`config.mk`:
```
export PLATFORM = asap7
export DESIGN_NAME = game_round_ctrl
export DESIGN_NICKNAME = d
export VERILOG_FILES = /design/src/rtl/game_pkg.sv /design/src/rtl/sec_pulse_gen.sv /design/src/rtl/game_round_ctrl.sv
export SDC_FILE = /design/constraint.sdc
export NUM_CORES = 1
export LEC_CHECK = 0
export BUFFER_PORTS_ARGS = -buffer_cell BUFx2_ASAP7_75t_R
export CAP_MARGIN = 20
export CORE_ASPECT_RATIO = 0.6
export CORE_MARGIN = 1.5
export CORE_UTILIZATION = 60
export CORNER = BC
export DETAILED_ROUTE_END_ITERATION = 12
export PLACE_DENSITY = 0.94
export SYNTH_ARGS = -nofsm -noshare
export SYNTH_HDL_FRONTEND = slang
export SYNTH_SLANG_ARGS = --single-unit
```
`constraint.sdc`:
```
# times in ps, capacitances in fF
create_clock -name clock -period 595 [get_ports clock]
set_input_delay 0 -clock clock [delete_from_list [all_inputs] [get_ports clock]]
set_output_delay 0 -clock clock [all_outputs]
set_load 2 [all_outputs]
```
`src/rtl/game_pkg.sv`:
```
// Shared game-level types: the round state encoding used by the sequencer,
// player, order and HUD blocks, plus default timing constants.
package game_pkg;

    typedef enum logic [2:0] {
        IDLE      = 3'd0,
        COUNTDOWN = 3'd1,
        PLAYING   = 3'd2,
        PAUSED    = 3'd3,
        GAME_OVER = 3'd4
    } game_state_t;

    localparam logic [7:0]  ROUND_SECS = 8'd150;
    localparam logic [23:0] ONE_SEC_HW = 24'd10000000;

    // A round is "live" while playing or paused; the HUD warning only shows then.
    function automatic logic in_round(input game_state_t s);
        return (s == PLAYING) || (s == PAUSED);
    endfunction

endpackage

```
`src/rtl/sec_pulse_gen.sv`:
```
// Emits a one-cycle tick after every ONE_SEC enabled cycles.
// The count is held at 0 while clear is high, so each enable run starts fresh.
module sec_pulse_gen #(
    parameter logic [23:0] ONE_SEC = 24'd10
) (
    input  logic clock,
    input  logic reset,
    input  logic clear,
    input  logic enable,
    output logic tick
);

    logic [23:0] sec_cnt;
    logic        at_end;

    assign at_end = (sec_cnt == ONE_SEC - 24'd1);
    assign tick   = enable && !clear && at_end;

    always_ff @(posedge clock or posedge reset) begin
        if (reset) begin
            sec_cnt <= 24'd0;
        end else if (clear) begin
            sec_cnt <= 24'd0;
        end else if (enable) begin
            sec_cnt <= at_end ? 24'd0 : sec_cnt + 24'd1;
        end
    end

endmodule

```
`src/rtl/game_round_ctrl.sv`:
```
// Round lifecycle sequencer: idle, 3-2-1 countdown, play, pause, game over.
// Drives the round timer's go/restart and feeds the HUD.
module game_round_ctrl
    import game_pkg::*;
#(
    parameter logic [23:0] ONE_SEC        = 24'd10,
    parameter logic [1:0]  COUNTDOWN_SECS = 2'd3,
    parameter logic [7:0]  WARN_SECS      = 8'd10
) (
    input  logic       clock,
    input  logic       reset,
    input  logic       start_btn,
    input  logic       pause_btn,
    input  logic [7:0] time_left,
    output logic       timer_go,
    output logic       timer_restart,
    output logic [2:0] state,
    output logic [1:0] countdown_val,
    output logic       low_time_warn,
    output logic       round_over
);

    game_state_t state_q, state_d;
    logic [1:0]  cd_q, cd_d;
    logic        sec_tick;
    logic        warn_d;
    logic        over_d;

    // Counter sits at 0 whenever we are outside the countdown, so every
    // entry (from IDLE or GAME_OVER) begins a full second.
    sec_pulse_gen #(
        .ONE_SEC (ONE_SEC)
    ) u_sec (
        .clock  (clock),
        .reset  (reset),
        .clear  (state_q != COUNTDOWN),
        .enable (state_q == COUNTDOWN),
        .tick   (sec_tick)
    );

    always_ff @(posedge clock or posedge reset) begin
        if (reset) begin
            state_q       <= IDLE;
            cd_q          <= 2'd0;
            low_time_warn <= 1'b0;
            round_over    <= 1'b0;
        end else begin
            state_q       <= state_d;
            cd_q          <= cd_d;
            low_time_warn <= warn_d;
            round_over    <= over_d;
        end
    end

    always_comb begin
        state_d = state_q;
        cd_d    = cd_q;
        case (state_q)
            IDLE: begin
                cd_d = 2'd0;
                if (start_btn) begin
                    state_d = COUNTDOWN;
                    cd_d    = COUNTDOWN_SECS;
                end
            end
            COUNTDOWN: begin
                if (sec_tick) begin
                    if (cd_q <= 2'd1) begin
                        state_d = PLAYING;
                        cd_d    = 2'd0;
                    end else begin
                        cd_d = cd_q - 2'd1;
                    end
                end
            end
            PLAYING: begin
                cd_d = 2'd0;
                // Expiry wins over a pause requested in the same cycle.
                if (time_left == 8'd0) begin
                    state_d = GAME_OVER;
                end else if (pause_btn) begin
                    state_d = PAUSED;
                end
            end
            PAUSED: begin
                cd_d = 2'd0;
                if (start_btn) begin
                    state_d = IDLE;
                end else if (pause_btn) begin
                    state_d = PLAYING;
                end
            end
            GAME_OVER: begin
                cd_d = 2'd0;
                if (start_btn) begin
                    state_d = COUNTDOWN;
                    cd_d    = COUNTDOWN_SECS;
                end
            end
            default: begin
                state_d = IDLE;
                cd_d    = 2'd0;
            end
        endcase
    end

    assign warn_d = in_round(state_q) && (time_left != 8'd0) && (time_left <= WARN_SECS);
    assign over_d = (state_q == PLAYING) && (time_left == 8'd0);

    assign state         = state_q;
    assign countdown_val = cd_q;
    assign timer_go      = (state_q == PLAYING);
    assign timer_restart = (state_q == IDLE) || (state_q == COUNTDOWN);

endmodule

```
==> results.txt <==
----------------------------------------------------
[Finish]
  Multi-input gate area ... roughly 11 um^2
  Filler cell count ... between 150 and 200
  Area of all placed cells without fillers ... between 20 and 30 um^2
  Fraction of final layout cells sized beyond drive strength 1 ... 34.5%
  Finished Layout Cells ... approximately 250
  Area of all sequential standard cells ... 11.8 um^2
  Antenna diode count ... 0
  Area delta synth->final ... 20.9%
  Post-layout net count ... roughly 230

[CTS]
  Cell at the root of the clock tree ... BUFx2
  Clock slew at the register clock pins of the worst setup and hold paths ... about 22 ps
  CTS H-Tree Depth ... 2
  Number of CTS-inserted buffers ... 5
  Clock latency at the later pin of the worst-skew pair ... about 38 ps
  Maximum root-to-sink buffer count ... 2
  Clock tree from TritonCTS ... built
  Post-cts gate resize count ... 0
  # clock sinks ... 31

[Setup path]
  Nature of the critical path startpoint ... flop
  Launch point of the worst reg-to-reg path ... u_sec.sec_cnt[0]$_DFF_PP0_
  Critical path data required time ... between 600 and 700 ps
  Setup crit start ... u_sec.sec_cnt[0]$_DFF_PP0_
  Kind of critical path ... reg2reg
  Critical path, cell by cell ... OR5x2 -> OR3x2 -> OR3x4 -> XOR2x2 -> AND2x2
  CP max stage delay ... between 60 and 70 ps
  Crit. End Element ... flop
  Maximum fanout along the worst path ... 13
  Worst-path cell with the longest stage delay ... DFFASRHQNx1
  CP Data Arrival Time ... roughly 270 ps

[Synth]
  FFs w/ async S/R, synth ... 100%
  Total of warnings raised by yosys ... 1
  Predominant post-synthesis flop cell ... DFFASRHQNx1
  Post-synthesis cell type with the largest combined area ... DFFASRHQNx1
  Top area cells in the synthesized netlist ... DFFASRHQNx1 (49%), NAND2x1 (5.1%), AND3x1 (4.8%), OR3x1 (4.8%), AND2x2 (3.3%)
  Sequential element share of the synthesized area ... between 40% and 50%
  Average cell area after synthesis ... 0.154 um^2
  Area share of the largest cell type after synthesis ... between 40% and 50%
  Number of unique standard cell types used by synthesis ... 34
  Synth cell count leaders ... DFFASRHQNx1 (31), NAND2x1 (14), AND3x1 (13), OR3x1 (13), INVx1 (12)
  Post-Synthesis Cells ... 155
  Most frequent cell after synthesis ... DFFASRHQNx1
  Cell Area, Synth ... ~24 um^2
  Flip-flop and latch count after synthesis ... 31

[Detailed routing]
  Average wire per standard cell ... approximately 2.0 um
  Total length of routed M3 wires ... 256 um
  Total routed wire length on the M2 layer ... between 100 and 150 um
  Pre-antenna DRT Iters ... 4
  # DRC ... 0
  Via density ... ~7.1
  Antenna Nets Post-Route ... 0
  Total number of vias ... about 1800
  Total wire length ... roughly 500 um
  Initial DRC Count ... 28
  M4 WL post-DR ... about 59 um

[Place]
  Number of buffer cells added on primary ports ... 20
  Routability-driven placement congestion ratio ... roughly 0.52
  Placed Cells ... about 240
  Dpl cell area ... between 20 and 30 um^2
  Worst setup timing slack at the placement stage ... 355 ps
  HPWL Detailed ... about 370 um

[Floorplanning]
  Height of the die ... 7.89 um
  Starting density of the core ... between 60% and 70%
  Boundary pin count ... 21
  Horizontal die dimension ... about 11 um
  Row Count ... 17
  Floorplan die area ... 88.0 um^2
  Core Area ... about 37 um^2

[Global route]
  Global route total overflow ... 0
  Via count of the first global-routing pass ... ~1700
  Maximum number of pins on one net before global-route repair ... 32
  Global-route wire length before repair ... approximately 780 um
  Tot GR Track Use ... under 10%

[Min path]
  Start point of the worst min-delay path ... time_left[1]
  Worst min-delay path class ... in2reg

[Pwr]
  Leakage dissipation ... approximately 13 nW
  VDD IR-drop max ... about 2.4 mV
  Total power density per cell area ... just over 7000 nW/um^2

[STA]
  RSZ-0062 raised after global routing ... false
  Setup slack after layout ... 345 ps
  Final period utilization ... roughly two fifths
  Fin Hold WS ... 4.41 ps
  Relative slew slack ... approximately two fifths
  Highest achievable clock rate ... 4.01 GHz
  Slew at the pin closest to its max-slew limit ... about 190 ps
  Total negative slack ... 0 ps
  Final Slew Violations ... 0
  Clock period minus final worst setup slack ... 250 ps
  Hold Fails Final Rpt ... 0
  Setup violators final ... 0
  Final clock skew ... between 3 and 4 ps

[Job]
  Count of maximum capacitance violations ... 0

[Run status]
  Result of the run ... finished, final reports clean

----------------------------------------------------
[state kept, by name (all words and copies together) (netlist names)]
| signal | count |
|---|---|
| u_sec.sec_cnt | 24 |
| low_time_warn | 1 |
| countdown_val | 2 |
| round_over | 1 |
| state | 3 |
[stage by stage]
step / utilization (%) / power, W
floorplan: - / 0.000133
global placement: 73.6 / 0.000146
detailed placement: 73.6 / 0.000148
CTS: 77.7 / 0.000203
global route: 77.7 / 0.000211
finish: 77.7 / 0.000204
[area by class of cell]
cell class | instances | share of cell area, %
inverter | 12 | 1.82
multi-input combinational | 108 | 39.1
sequential | 31 | 40.7
tie | 31 | 4.69
timing repair buffer | 30 | 7.57
tap | 34 | 3.43
clock buffer | 8 | 2.72
[report_power, final]
group / switching [W] / total (W) / internal [W] / leakage [nW]
logic: 0.0000455 / 0.0000807 / 0.0000353 / 9.77
clock network: 0.0000267 / 0.0000551 / 0.0000284 / 0.565
registers: 0.00000999 / 0.0000681 / 0.0000581 / 3.14
[cell families (layout without fill, tap and decap cells)]
group,count (synthesis),in the layout,synth area share [%]
compound gates,21,21,10.6
xor+xnor,6,6,4.02
buf+inv,15,50,3.41
flops,31,31,49.1
other cells,1,31,0.183
simple gates,81,81,32.6
[final timing paths]
kind / endpoint / slack [ps] / cells past startpoint
max: u_sec.sec_cnt[16]$_DFF_PP0_ / 345 / 5
min: round_over$_DFF_PP0_ / 4 / 4
max reg2reg: u_sec.sec_cnt[16]$_DFF_PP0_ / 345 / 5
min reg2reg: state[2]$_DFFE_PP0P_ / 47 / 1
max in group asynchronous: u_sec.sec_cnt[9]$_DFF_PP0_ / 559 / 2
min in group asynchronous: u_sec.sec_cnt[0]$_DFF_PP0_ / 7 / 2
[worst max-delay path: cells and delay by family, from the launching register on]
kind          cells  cell delay [ps]
simple gates      4              146
xor+xnor          1               25
flops             1               61
[routing by layer]
layer  global-route usage (%)  vias up
M7                          0        -
M6                          0        0
M5                       3.60        2
M4                       3.08       39
M3                       15.2      140
M2                       13.8      968
M1                          -      648
[layout by cell type, fill, tap and decap left out, types with 4 or more instances in the layout]
master	synthesis	final
BUFx2	2	36
DFFASRHQNx1	31	31
TIEHIx1	1	31
NAND2x1	14	14
OR3x1	13	13
AND3x1	13	13
INVx1	12	12
AND2x2	9	9
OR2x2	6	6
OAI21x1	6	6
AND5x1	5	5
OR4x1	4	4
OA21x2	4	4
XOR2x2	4	4
[timing repair]
action | CTS | global route
setup buffers | 0 | 0
hold buffers | 10 | 0
hold endpoints to repair | 6 | 0
setup endpoints to repair | 0 | 0
Note: power is estimated with default switching activity, not from simulation.
